===== config.mk =====
export PLATFORM = ihp-sg13g2
export DESIGN_NAME = ps2_frame_receiver
export DESIGN_NICKNAME = d
export VERILOG_FILES = /design/src/rtl/ps2_frame_receiver.sv
export SDC_FILE = /design/constraint.sdc
export NUM_CORES = 1
export LEC_CHECK = 0
export ABC_AREA = 0
export BUFFER_PORTS_ARGS = -buffer_cell sg13g2_buf_4
export CORE_AREA = 24 24 129 111
export CTS_CLUSTER_DIAMETER = 120
export CTS_CLUSTER_SIZE = 6
export DETAILED_ROUTE_END_ITERATION = 7
export DIE_AREA = 0 0 153 135
export PLACE_DENSITY = 0.63
export SYNTH_ARGS = -nofsm -noshare
export SYNTH_HDL_FRONTEND = slang
export SYNTH_SLANG_ARGS = --single-unit

===== constraint.sdc =====
create_clock -name CLOCK_50 -period 1.4 [get_ports CLOCK_50]
set_input_delay 0.07 -clock CLOCK_50 [delete_from_list [all_inputs] [get_ports CLOCK_50]]
set_output_delay 0.07 -clock CLOCK_50 [all_outputs]
set_load 0.02 [all_outputs]

===== src/rtl/ps2_frame_receiver.sv =====
// PS/2 receive deserialiser: start, 8 data bits LSB first, odd parity, stop.
// Ports: CLOCK_50/reset (async, active-high); PS2_CLK/PS2_DAT raw pins in;
//   key_data last good byte; byte_valid, frame_error, parity_error pulses; busy.
// Optional: PS2_PARITY_CHECK_EN enables parity checking and parity_error.
module ps2_frame_receiver #(
  parameter int CLK_FREQ_HZ = 50_000_000,
  parameter int TIMEOUT_US  = 2000,
  parameter int SYNC_STAGES = 2,
  parameter int FILTER_LEN  = 8
) (
  input  logic       CLOCK_50,
  input  logic       reset,
  input  logic       PS2_CLK,
  input  logic       PS2_DAT,
  output logic [7:0] key_data,
  output logic       byte_valid,
  output logic       frame_error,
  output logic       parity_error,
  output logic       busy
);

  localparam int TIMEOUT_CYC = CLK_FREQ_HZ / 1_000_000 * TIMEOUT_US;
  localparam int TW = $clog2(TIMEOUT_CYC + 1);
  localparam int FW = $clog2(FILTER_LEN);

  typedef enum logic [1:0] {
    IDLE,
    DATA,
    PARITY,
    STOP
  } state_t;

  state_t state_q, state_d;

  logic [SYNC_STAGES-1:0] clk_sync, dat_sync;
  logic clk_s, dat_s;
  logic filt_q, filt_prev_q, fall;
  logic [FW-1:0] fcnt_q;
  logic [TW-1:0] tmo_q;
  logic tmo_hit;
  logic [7:0] shift_q;
  logic [2:0] bitcnt_q;
  logic bv_d, fe_d;

  always_ff @(posedge CLOCK_50 or posedge reset) begin
    if (reset) begin
      clk_sync <= '1;
      dat_sync <= '1;
    end else begin
      clk_sync <= {clk_sync[SYNC_STAGES-2:0], PS2_CLK};
      dat_sync <= {dat_sync[SYNC_STAGES-2:0], PS2_DAT};
    end
  end

  assign clk_s = clk_sync[SYNC_STAGES-1];
  assign dat_s = dat_sync[SYNC_STAGES-1];

  // Count samples that disagree with the filtered level; any
  // agreeing sample restarts the run, so short glitches vanish.
  always_ff @(posedge CLOCK_50 or posedge reset) begin
    if (reset) begin
      filt_q      <= 1'b1;
      filt_prev_q <= 1'b1;
      fcnt_q      <= '0;
    end else begin
      filt_prev_q <= filt_q;
      if (clk_s == filt_q) begin
        fcnt_q <= '0;
      end else if (fcnt_q == FW'(FILTER_LEN - 1)) begin
        filt_q <= clk_s;
        fcnt_q <= '0;
      end else begin
        fcnt_q <= fcnt_q + 1'b1;
      end
    end
  end

  assign fall = filt_prev_q & ~filt_q;

  always_ff @(posedge CLOCK_50 or posedge reset) begin
    if (reset) begin
      tmo_q <= '0;
    end else if (fall || state_q == IDLE) begin
      tmo_q <= '0;
    end else if (tmo_q != TW'(TIMEOUT_CYC)) begin
      tmo_q <= tmo_q + 1'b1;
    end
  end

  // Fires on the edge where the counter reaches TIMEOUT_CYC;
  // a coincident fall takes precedence.
  assign tmo_hit = (state_q != IDLE) && !fall &&
                   (tmo_q == TW'(TIMEOUT_CYC - 1));

`ifdef PS2_PARITY_CHECK_EN
  logic par_q, par_ok, pe_d;
  assign par_ok = ^{shift_q, par_q};
`endif

  always_comb begin
    state_d = state_q;
    bv_d    = 1'b0;
    fe_d    = 1'b0;
`ifdef PS2_PARITY_CHECK_EN
    pe_d    = 1'b0;
`endif
    if (fall) begin
      unique case (state_q)
        IDLE:   if (!dat_s) state_d = DATA;
        DATA:   if (bitcnt_q == 3'd7) state_d = PARITY;
        PARITY: state_d = STOP;
        STOP: begin
          state_d = IDLE;
          if (!dat_s) fe_d = 1'b1;
`ifdef PS2_PARITY_CHECK_EN
          else if (!par_ok) pe_d = 1'b1;
`endif
          else bv_d = 1'b1;
        end
      endcase
    end else if (tmo_hit) begin
      state_d = IDLE;
      fe_d    = 1'b1;
    end
  end

  always_ff @(posedge CLOCK_50 or posedge reset) begin
    if (reset) state_q <= IDLE;
    else       state_q <= state_d;
  end

  always_ff @(posedge CLOCK_50 or posedge reset) begin
    if (reset) begin
      shift_q     <= '0;
      bitcnt_q    <= '0;
      key_data    <= '0;
      byte_valid  <= 1'b0;
      frame_error <= 1'b0;
    end else begin
      byte_valid  <= bv_d;
      frame_error <= fe_d;
      if (bv_d) key_data <= shift_q;
      if (fall && state_q == IDLE) bitcnt_q <= '0;
      if (fall && state_q == DATA) begin
        shift_q  <= {dat_s, shift_q[7:1]};
        bitcnt_q <= bitcnt_q + 1'b1;
      end
    end
  end

`ifdef PS2_PARITY_CHECK_EN
  always_ff @(posedge CLOCK_50 or posedge reset) begin
    if (reset) begin
      par_q        <= 1'b0;
      parity_error <= 1'b0;
    end else begin
      parity_error <= pe_d;
      if (fall && state_q == PARITY) par_q <= dat_s;
    end
  end
`else
  assign parity_error = 1'b0;
`endif

  assign busy = (state_q != IDLE);

endmodule

=== Word-level counts from Yosys, hierarchy flattened ===
Index checks and enable logic that the tools add are counted.

* $add $sub $neg: 3
* Multipliers: 0
* Divide/modulo/power cells: 0
* $lt $le $gt $ge: 0
* Equality and inequality tests: 10
* Shift-type cells: 0
* Multiplexer cells: 18
* Bitwise gates (word level): 3
* Reductions and logical operators: 13

{| class="wikitable"
|+ Operator list
! kind !! number
|-
| $mux 17 || 2
|-
| $add 17x1->17 const B || 1
|-
| $eq 17x17->1 const B || 1
|-
| $ne 17x17->1 const B || 1
|-
| $mux 3 || 4
|-
| $mux 2 || 4
|-
| $pmux 2 s4 || 1
|-
| $reduce_bool 2->1 || 4
|-
| $mux 1 || 7
|-
| $add 3x1->3 const B || 2
|-
| $eq 3x3->1 const B || 2
|-
| $ne 3x3->1 const B || 2
|-
| $eq 2x2->1 const B || 2
|-
| $logic_and 1x1->1 || 4
|-
| $reduce_and 3->1 || 1
|-
| $eq 2x1->1 const B || 1
|-
| $logic_not 2->1 || 1
|-
| $not 1->1 || 2
|-
| $reduce_and 2->1 || 1
|-
| $and 1x1->1 || 1
|-
| $eq 1x1->1 || 1
|-
| $logic_not 1->1 || 1
|-
| $logic_or 1x1->1 || 1
|}

* Bits in registers: 49
* Bits in latches: 0
* Bits in writable memories: 0
* ROM bits: 0
* Input bits: 4
* Output and inout port bits: 12
* Logic and storage cells: 59
* Memories: 0

=== Logic depth before layout (Yosys ltp) ===
Gate-level depths: netlist of run 1.

* Word-level depth: 7
* Mapped depth: 5
* Gate-level depth less buffers: 4

=== Worst setup path after synthesis of run 1 ===
No wires, ideal clock.

* Path type: reg2reg
* Start: reg tmo_q[8]
* End: reg state_q[0]
* Setup time: 0.117 ns
* Data arrival time: 0.899 ns
* Data required time: 1.283 ns
* Path slack: 0.385 ns
* Cell stages (with the launch flop): 5
* Path buffers: 0
* Clock period less this slack: 1.015 ns
* Cell sequence: dfrbpq_1 -> or4_1 -> or4_1 -> or4_1 -> and2_1

* Longest elaborated chain between the ends: 4

{| class="wikitable"
|+ RTL lines
! item !! line !! source
|-
| from (decl) || 39 || <nowiki>logic [TW-1:0] tmo_q;</nowiki>
|-
| from (signal assigned) || 86 || <nowiki>tmo_q <= tmo_q + 1'b1;</nowiki>
|-
| $eq 17x17->1 || 93 || <nowiki>(tmo_q == TW'(TIMEOUT_CYC - 1));</nowiki>
|-
| $logic_and 1x1->1 || 92 || <nowiki>assign tmo_hit = (state_q != IDLE) && !fall &&</nowiki>
|-
| $reduce_bool 2->1 (no source line) || -- ||
|-
| $reduce_and 3->1 (no source line) || -- ||
|-
| to (signal assigned) || 129 || <nowiki>else state_q <= state_d;</nowiki>
|-
| to (decl) || 33 || <nowiki>state_t state_q, state_d;</nowiki>
|}

No other way between the ends.
A chain may end at the register's enable or synchronous reset.

=== Worst setup path after layout of run 1 ===
* Start: reg tmo_q[0]
* End: reg tmo_q[12]

* Longest elaborated chain between the ends: 3
* Elaborated cells on any way between the ends: 5
* Classes of those cells: add/sub (1); eq/ne (1); mux (2); reduce/logical (1)

{| class="wikitable"
|+ RTL lines
! item !! line !! source
|-
| $add 17x1->17 || 86 ||
|-
| $mux 17 || 85 || <nowiki>end else if (tmo_q != TW'(TIMEOUT_CYC)) begin</nowiki>
|-
| $mux 17 || 83 || <nowiki>end else if (fall || state_q == IDLE) begin</nowiki>
|}

Several ways; a longest one is shown, not always the timed one. The select of a mux whose other input is x is not followed.

==> results of run 1 <==
-- worst max path at each step --
| stage | startpoint | endpoint | slack (ns) | depth (start not counted) |
|---|---|---|---|---|
| 4_1_cts | filt_q | key_data[3] | 0.17 | 4 |
| 5_1_grt | filt_q | key_data[3] | 0.08 | 4 |
| 3_3_place_gp | filt_q | key_data[4] | 0.24 | 4 |
| 6_report | tmo_q[0] | tmo_q[12] | 0.19 | 5 |
| 3_5_place_dp | filt_q | key_data[3] | 0.18 | 4 |
| 2_1_floorplan | reset | bitcnt_q[0] | 0.27 | 1 |
-- cell usage after synthesis, types with 2 or more instances --
cell       n
dfrbpq_1  49
nor2_1    20
mux2_1    17
o21ai_1   10
xnor2_1    9
a21oi_1    8
nand2_1    8
nand3_1    8
nand4_1    7
inv_1      6
xor2_1     6
nor4_1     5
or3_1      5
buf_2      4
and2_1     3
or4_1      3
buf_1      2
nand2b_1   2
nand3b_1   2
nor3_1     2
-- critical path: stages, from the launching register on --
cell and delay (ns):
dfrbpq_1 0.26, and4_2 0.25, nand4_1 0.17, buf_1 0.17, or3_1 0.15, a21oi_1 0.08
-- through the flow --
step / power [uW] / utilization [%] / hold slack [ns] / cell area [um2] / setup slack [ns]
CTS: 3160 / 49.5 / 0.176 / 4310 / 0.168
finish: 3140 / 49.5 / 0.186 / 4310 / 0.193
floorplan: 2500 / - / 0.121 / 3830 / 0.265
global placement: 2590 / 47.2 / 0.185 / 4110 / 0.238
global route: 3270 / 49.5 / 0.180 / 4310 / 0.0773
detailed placement: 2610 / 47.2 / 0.187 / 4110 / 0.185
-- routing by layer --
metal	part of all wire [%]	wire length, um	GRT usage [%]
Metal5	0	0	0
Metal2	55	2930	9.74
Metal4	0.91	49	0
Metal3	45	2400	6.26
-- placed cells by master (no fill, tap or decap), types with 2 or more instances in the layout --
master and n:
dfrbpq_1 49, buf_4 24, nor2_1 20, mux2_1 17, inv_1 13, buf_1 12
o21ai_1 10, xnor2_1 9, nand2_1 8, nand3_1 8, a21oi_1 8, nand4_1 7
xor2_1 6, nor4_1 5, or3_1 5, or4_1 3, and2_1 3, buf_2 3
nand3b_1 2, nor3_1 2, nand2b_1 2, dlygate4sd3_1 2
-- power by group through the flow --
| stage | clock, uW | combinational (uW) | sequential, uW |
|---|---|---|---|
| global placement | 0 | 367 | 2220 |
| floorplan | 0 | 291 | 2210 |
| finish | 551 | 382 | 2210 |
| detailed placement | 0 | 380 | 2230 |
| CTS | 568 | 388 | 2210 |
| global route | 618 | 429 | 2220 |
-- cell families (layout without fill, tap and decap cells) --
family / after synthesis / in the layout / share of synthesized area, %
AO/OA/AOI/OAI: 18 / 18 / 4.27
other: 1 / 1 / 0.190
multiplexers: 17 / 17 / 8.06
XOR/XNOR: 15 / 15 / 5.69
flip-flops: 49 / 49 / 62.7
buffers and inverters: 12 / 54 / 2.18
AND/OR/NAND/NOR: 69 / 69 / 16.9
-- sequential cells by signal, indices dropped and copies added, names as in the netlist --
register and cells:
filt_q 1, state_q 2, fcnt_q 3, clk_sync 2
bitcnt_q 3, byte_valid 1, frame_error 1, filt_prev_q 1
tmo_q 17, dat_sync 2, key_data 8, shift_q 8
-- timing repair --
item	CTS	global route
hold endpoints to repair	2	0
resized for setup	0	0
hold buffers	2	0
endpoints found under the setup margin	0	0
-- final cells by class --
type / instances / area [um2] / share of cell area, %
flip-flops and latches: 49 / 2400 / 55.7
multi-input cells: 119 / 1340 / 31.0
repair buffers: 32 / 365 / 8.46
clock buffers: 9 / 131 / 3.03
clock inverters: 7 / 38.1 / 0.884
inverters: 6 / 32.7 / 0.758
tie cells: 1 / 7.26 / 0.168
==> metrics.md, run 1 <==
| Metric | Value |
|---|---|
| Share of cells above drive strength 1 | `13.0%` |
| Gpl congestion | `between 0.4 and 0.5` |
| Power share of the combinational group | `between 10% and 20%` |
| Leak | `just under 0.3 uW` |
| WP data arrival | `1.31 ns` |
| Worst setup SP type | `flop` |
| Number of global-route vias before repair | `~1500` |
| Largest net degree at the start of global routing | `9` |
| Die Ht | `135 um` |
| Distinct cell type count after synthesis | `25` |
| Hold Fails Final Rpt | `0` |
| CTS tree | `built` |
| Sw frac | `approximately 19%` |
| Worst setup EP type | `flop` |
| Pint | `2530 uW` |
| Via density | `6.15` |
| Max VDD drop | `between 4 and 5 mV` |
| Ys Warns | `1` |
| Clock latency on the worst-skew pair | `0.23 ns` |
| R2R Setup Slk | `0.19 ns` |
| Switching pwr | `608 uW` |
| Core Area | `8700 um2` |
| Max-fanout violation count | `0` |
| Slew HR | `88.4%` |
| Width of the die | `153 um` |
| Register bit total from synthesis | `49` |
| Routed via count | `1371` |
| Detailed placement HPWL | `roughly 4000 um` |
| Port Buffer Count | `14` |
| Measured slew at the worst slew-check pin | `0.292 ns` |
| Most used flip-flop cell after synthesis | `dfrbpq_1` |
| Outcome | `complete, no violations` |
| Hold WC Path Type | `in2async` |
| Fillers | `~480` |
| Reg2Reg Depth | `5` |
| GRT overflow | `0` |
| Clock Path Buffers | `2` |
| Initial antenna violation count | `0` |
| H-tree depth | `3` |
| Clock sink total | `49` |
| Initial DRC count | `108` |
| Netlist Area Pre-Place | `3830 um2` |
| Worst endpoint required time | `1.50 ns` |
| Post-synth top area share | `62.7%` |
| Syn Inst Count | `181` |
| Post-synth top area cell | `dfrbpq_1` |
| Crit-path max FO | `8` |
| Post-Place Cells | `205` |
| Initial Util | `44.0%` |
| Die area | `20700 um2` |
| Crit Reg-Reg Startpoint | `tmo_q[0]` |
| Clock Pin Slew Worst Setup and Hold Paths | `0.05 ns` |
| Setup Buffers After CTS | `0` |
| Max_cap viols | `0` |
| Ranking of synthesized cells by area | `dfrbpq_1 63%, mux2_1 8.1%, nor2_1 3.8%, xnor2_1 3.4%, o21ai_1 2.4%` |
| Tot GR Track Use | `approximately 4%` |
| CTS buffer count | `9` |
| Final Critical Period | `1.21 ns` |
| DRC violations left | `0` |
| Clock Skew | `0.00288 ns` |
| # setup viols final | `0` |
| Final nets | `222` |
| Unrepaired setup endpoints after global routing | `no` |
| Final ANT Viol Nets | `0` |
| # rows | `22` |
| I/O pin cnt | `16` |
| Final Max Slew Viols | `0` |
| Avg WL per Cell | `around 24 um` |
| Area Growth Syn to Fin | `12.6%` |
| Tapcell count | `0` |
| Post-synth net total | `approximately 190` |
| ANT cells | `0` |
| Critical path class | `reg2reg` |
| Sequential share of power | `between 70 and 80%` |
| Mapped Avg Cell Area | `21.2 um2` |
| P per Cell Area | `729 nW/um2` |
| Root buffer cell | `buf_4` |
| Finished Layout Cells | `223` |
| Drt pass-1 iters | `4` |
| Setup TNS | `0 ns` |
| Maximum clock frequency | `just over 800 MHz` |
| Clock Power Share | `17.5%` |
| First-pass GRT wire length | `9090 um` |
| Seq/Total Area, Yosys | `62.7%` |
| Final period utilization | `86.2%` |
| Routed WL | `5380 um` |
| Critical R2R Capture | `tmo_q[12]` |
Note: power is estimated with default switching activity, not from simulation.
==> run 2, diff against run 1 <==
Settings changed: ABC_AREA 0 to 1, CORE_AREA 24 24 129 111 to 24 24 128 111, DIE_AREA 0 0 153 135 to 0 0 152 135, RECOVER_POWER from default to 50.
==> metrics.md, run 2 <==
| Metric | Value |
|---|---|
| Slew HR | `90.7%` |
| CP top delay family | `simple AND/OR/NAND/NOR gates` |
| Tot GR Track Use | `roughly 3.7%` |
| Largest net degree at the start of global routing | `9` |
| Most used flip-flop cell after synthesis | `dfrbpq_1` |
| Clock Skew | `0.00434 ns` |
| Avg WL per Cell | `about 19 um` |
| Crit-path max FO | `4` |
| CTS tree | `built` |
| Register bit total from synthesis | `49` |
| Setup Buffers After CTS | `0` |
| Cell with the most instances after synthesis | `dfrbpq_1` |
| Gpl congestion | `0.464` |
| Initial DRC count | `98` |
| First-pass GRT wire length | `8650 um` |
| H-tree depth | `3` |
| Setup TNS | `0 ns` |
| Commonest cells after routing, fill and taps aside | `49 x dfrbpq_1, 46 x inv_1, 41 x nand2_1` |
| Clock sink total | `49` |
| Hold Fails Final Rpt | `0` |
| Hold WC Path Type | `reg2reg` |
| Routed via count | `1505` |
| CP Buf/Inv Count | `0` |
| CTS buffer count | `9` |
| Mapped Avg Cell Area | `16.8 um2` |
| Drt pass-1 iters | `4` |
| Clock Path Buffers | `2` |
| Syn Inst Count | `226` |
| Root buffer cell | `buf_4` |
| Clock Pin Slew Worst Setup and Hold Paths | `0.05 ns` |
| Stages on the worst setup path | `8` |
| Metal3 WL | `~2400 um` |
| Synth cell count leaders | `49 x dfrbpq_1, 41 x nand2_1, 39 x inv_1` |
| # rows | `22` |
| Final Critical Period | `1.20 ns` |
| Top flop regs | `tmo_q: 17 flops, key_data: 8 flops, shift_q: 8 flops` |
| DRC violations left | `0` |
| Critical Path Max Stage Delay | `0.21 ns` |
| Worst setup SP type | `flop` |
| WP data arrival | `1.31 ns` |
| Worst endpoint required time | `1.51 ns` |
| Reg2Reg Depth | `8` |
| Max VDD drop | `6.32 mV` |
| CP max stage cell | `dfrbpq_1` |
| Die area | `20500 um2` |
| Measured slew at the worst slew-check pin | `around 0.23 ns` |
| Clock latency on the worst-skew pair | `0.23 ns` |
| Hold depth | `0` |
| WL Metal4 | `41 um` |
| Commonest non-fill, non-tap cell in the layout | `dfrbpq_1` |
| GRT overflow | `0` |
| P per Cell Area | `roughly 740 nW/um2` |
| Final Max Slew Viols | `0` |
| Initial Util | `44.1%` |
| Ranking of synthesized cells by area | `dfrbpq_1 63%, nand2_1 7.8%, inv_1 5.6%, o21ai_1 5.2%, nor2_1 3.8%` |
| Unrepaired setup endpoints after global routing | `no` |
| Number of global-route vias before repair | `about 1500` |
| Post-synth top area share | `63.1%` |
| Seq/Total Area, Yosys | `63.1%` |
| Post-synth top area cell | `dfrbpq_1` |
| Core Area | `~8600 um2` |
| Fillers | `~500` |
| Ys Warns | `1` |
| Max-fanout violation count | `0` |
| Detailed placement HPWL | `3920 um` |
| Final nets | `269` |
| Tapcell count | `0` |
| Routed WL | `5180 um` |
| Flip-flop count of the largest register after layout | `17` |
| Distinct cell type count after synthesis | `25` |
| Die Ht | `135 um` |
| WL Metal2 | `about 2700 um` |
| Biggest register | `tmo_q` |
| Area Growth Syn to Fin | `12.6%` |
| Worst setup EP type | `flop` |
| Final period utilization | `between 80% and 90%` |
| Leak | `slightly below 0.3 uW` |
| Initial antenna violation count | `0` |
| Width of the die | `roughly 150 um` |
| Port Buffer Count | `14` |
| # setup viols final | `0` |
| Multi-input gate area | `1160 um2` |
| Share of cells above drive strength 1 | `11.1%` |
| Outcome | `complete, no violations` |
| ANT cells | `0` |
| Via density | `5.57` |
| Cells along the critical path | `nand2_2, nor3_2, nand3_1, nor3_2, nand3_1, nand2_1, nand2_1, nor2b_1` |
| Hold slack | `0.195 ns` |
| I/O pin cnt | `16` |
| Critical path class | `reg2reg` |
| Final ANT Viol Nets | `0` |
| Post-synth net total | `230` |
| FF/Latch Area | `2400 um2` |
| Maximum clock frequency | `831 MHz` |
| Netlist Area Pre-Place | `3810 um2` |
| Max_cap viols | `0` |
## run 2: cell types whose count changed after synthesis, moves of 5 or more
cell and change:
inv_1 +33, nand2_1 +33, mux2_1 -16, o21ai_1 +12, nor3_1 +11, xnor2_1 -8
xor2_1 -6, or3_1 -5
## run 2: metal layers
metal	track usage [%]	vias up	part of all wire (%)
Metal2	9.04	661	53
Metal5	0	-	0
Metal3	6.18	10	46
Metal4	0	0	0.79
Metal1	-	834	-
## run 2: final cells by class
type | instances | area share (%)
clock inverter | 7 | 0.889
multi-input combinational | 133 | 27.0
clock buffer | 9 | 3.05
inverter | 40 | 5.12
tie | 1 | 0.169
sequential | 49 | 56.0
timing repair buffer | 31 | 7.79
## run 2: path summary, 6_finish.rpt
check	start	endpoint	slack [ns]
worst max register to register	tmo_q[0]	tmo_q[16]	0.20
worst min-delay path	dat_sync[0]	dat_sync[1]	0.19
max in group asynchronous	reset	filt_q	0.64
worst max-delay path	tmo_q[0]	tmo_q[16]	0.20
min in group asynchronous	reset	fcnt_q[2]	0.27
worst min register to register	dat_sync[0]	dat_sync[1]	0.19
## run 2: logic make-up after synthesis
| logic type | Yosys count | synth area share (%) |
|---|---|---|
| and+or+nand+nor | 102 | 22.5 |
| DFF | 49 | 63.1 |
| buffers and inverters | 43 | 6.39 |
| muxes | 1 | 0.477 |
| other | 1 | 0.191 |
| AOI/OAI and AO/OA | 29 | 6.96 |
| xor gates and xnor gates | 1 | 0.381 |
## run 2: worst register-to-register path, stage delays in order (launching register included)
cell and delay, ns:
dfrbpq_1 0.21, nand2_2 0.08, nor3_2 0.13, nand3_1 0.21, nor3_2 0.16, nand3_1 0.14
nand2_1 0.06, nand2_1 0.05, nor2b_1 0.05
## run 2: power breakdown
| group | total [uW] | internal (uW) | switching (uW) |
|---|---|---|---|
| Clock | 557 | 252 | 305 |
| Combinational | 461 | 166 | 295 |
| Sequential | 2160 | 2100 | 60.0 |
## run 2: timing repair
action / 4_1_cts / 5_1_grt
gates resized for setup: 0 / 0
endpoints found under the hold margin: 2 / 0
hold buffers: 2 / 0
## run 2: stage by stage
stage	cell area (um2)	utilization (%)	total power [uW]	std cells	worst slack (ns)
after floorplan	3810	-	2500	226	0.265
after global placement	4100	47.6	2640	252	0.266
after detailed placement	4100	47.6	2650	252	0.209
after CTS	4300	49.9	3210	270	0.195
after global routing	4290	49.7	3330	270	0.0310
final	4290	49.7	3180	270	0.196
==> run 3, diff against run 2 <==
Settings changed: BUFFER_PORTS_ARGS -buffer_cell sg13g2_buf_4 to default, DONT_BUFFER_PORTS from default to 1, PLACE_DENSITY 0.63 to 0.61.
==> metrics.md, run 3 (synthesized netlist as in run 2, its figures left out) <==
| Metric | Value |
|---|---|
| Leak | `0.297 uW` |
| Reg2Reg Depth | `8` |
| Clock latency on the worst-skew pair | `0.22 ns` |
| Final ANT Viol Nets | `0` |
| Drt pass-1 iters | `2` |
| Critical path class | `reg2reg` |
| Crit Reg-Reg Startpoint | `tmo_q[2]` |
| WP data arrival | `1.32 ns` |
| Largest net degree at the start of global routing | `9` |
| Maximum clock frequency | `829 MHz` |
| Clock Pin Slew Worst Setup and Hold Paths | `0.05 ns` |
| Top flop regs | `tmo_q: 17 flops, key_data: 8 flops, shift_q: 8 flops` |
| Final nets | `256` |
| Worst setup SP type | `flop` |
| Core Area | `about 8600 um2` |
| Final period utilization | `a little under nine tenths` |
| Placed cell areas | `around 3900 um2` |
| Tapcell count | `0` |
| Avg WL per Cell | `~19 um` |
| Root buffer cell | `buf_4` |
| Die Ht | `135 um` |
| Tot GR Track Use | `3.54%` |
| Setup Buffers After CTS | `0` |
| Worst endpoint required time | `1.51 ns` |
| Max VDD drop | `4.77 mV` |
| # rows | `22` |
| Initial DRC count | `76` |
| First-pass GRT wire length | `8390 um` |
| CTS tree | `built` |
| Clock Path Buffers | `2` |
| Routed WL | `4990 um` |
| Port Buffer Count | `0` |
| Resized Gates After CTS | `0` |
| Fillers | `503` |
| Hold Fails Final Rpt | `0` |
| Outcome | `complete, no violations` |
| Max_cap viols | `0` |
| Biggest register | `tmo_q` |
| Initial antenna violation count | `0` |
| Unrepaired setup endpoints after global routing | `no` |
| Gpl congestion | `approximately 0.46` |
| CTS buffer count | `9` |
| Critical R2R Capture | `tmo_q[16]` |
| Slew HR | `91.3%` |
| CTS Hold Bufs | `2` |
| PnR Total Power | `3150 uW` |
| Post-route cell area | `4100 um2` |
| Commonest non-fill, non-tap cell in the layout | `dfrbpq_1` |
| Final Max Slew Viols | `0` |
| DRC violations left | `0` |
| # setup viols final | `0` |
| Post-Place Cells | `239` |
| GRT overflow | `0` |
| Detailed placement HPWL | `roughly 3800 um` |
| Max-fanout violation count | `0` |
| Clock sink total | `49` |
| Width of the die | `~150 um` |
| Setup TNS | `0 ns` |
| Finished Layout Cells | `257` |
| Number of global-route vias before repair | `between 1500 and 2000` |
| Crit-path max FO | `4` |
| P per Cell Area | `768 nW/um2` |
| Hold slack | `0.112 ns` |
| Commonest cells after routing, fill and taps aside | `49 x dfrbpq_1, 46 x inv_1, 41 x nand2_1` |
| Clock Skew | `between 0.004 and 0.005 ns` |
| Worst setup EP type | `flop` |
| Flip-flop count of the largest register after layout | `17` |
| Hold WC Path Type | `in2async` |
| Share of cells above drive strength 1 | `7.78%` |
| Via density | `5.62` |
| Routed via count | `roughly 1400` |
| I/O pin cnt | `16` |
| Final Critical Period | `1.21 ns` |
| ANT cells | `0` |
| H-tree depth | `3` |
| Die area | `20500 um2` |
| Measured slew at the worst slew-check pin | `0.218 ns` |
| R2R Setup Slk | `0.19 ns` |
| Area Growth Syn to Fin | `7.77%` |
| Initial Util | `44.1%` |
==> run 3: cell count changes in the layout (fill, tap and decap cells not counted), sizes merged <==
cell and delta:
buf -10, dlygate4sd2 -3
==> run 3: area by class of cell <==
cell class | count | area [um2] | share of cell area, %
multi-input cells | 133 | 1160 | 28.2
clock buffers | 9 | 131 | 3.18
tie cells | 1 | 7.26 | 0.177
clock inverters | 7 | 38.1 | 0.929
repair buffers | 18 | 151 | 3.67
inverters | 40 | 220 | 5.35
flip-flops and latches | 49 | 2400 | 58.5
==> run 3: power breakdown <==
part           switching (uW)  internal, uW
sequential               60.3          2100
combinational             286           149
clock                     301           252
total                     647          2500
==> run 3: how the worst max path moves through the flow <==
stage / slack, ns / from / cells past startpoint / to
2_1_floorplan: 0.27 / reset / 1 / bitcnt_q[0]
3_3_place_gp: 0.25 / tmo_q[2] / 8 / tmo_q[13]
3_5_place_dp: 0.19 / tmo_q[2] / 8 / tmo_q[16]
4_1_cts: 0.18 / tmo_q[2] / 8 / tmo_q[16]
5_1_grt: 0.01 / tmo_q[2] / 8 / tmo_q[16]
6_report: 0.19 / tmo_q[2] / 8 / tmo_q[16]
==> run 3: critical path, stage by stage, from the launching register on <==
cell	delay, ns
dfrbpq_1	0.21
inv_1	0.06
nor3_2	0.15
nand3_1	0.22
nor3_2	0.16
nand3_1	0.13
nand2_1	0.06
nand2_1	0.05
nor2b_1	0.05
==> run 3: layer usage <==
layer   track usage, %  part of all wire (%)  wire length (um)  vias up
Metal2            8.15                    51              2550      631
Metal1               -                     -                 -      809
Metal4               0                  0.20                10        0
Metal3            6.23                    49              2430        4
Metal5               0                     0                 0        -
==> run 3: through the flow <==
step                      worst slack [ns]  util [%]
after global routing                0.0133      47.6
final                                0.194      47.6
after detailed placement             0.189      45.3
after floorplan                      0.265         -
after global placement               0.252      45.3
after CTS                            0.178      47.7
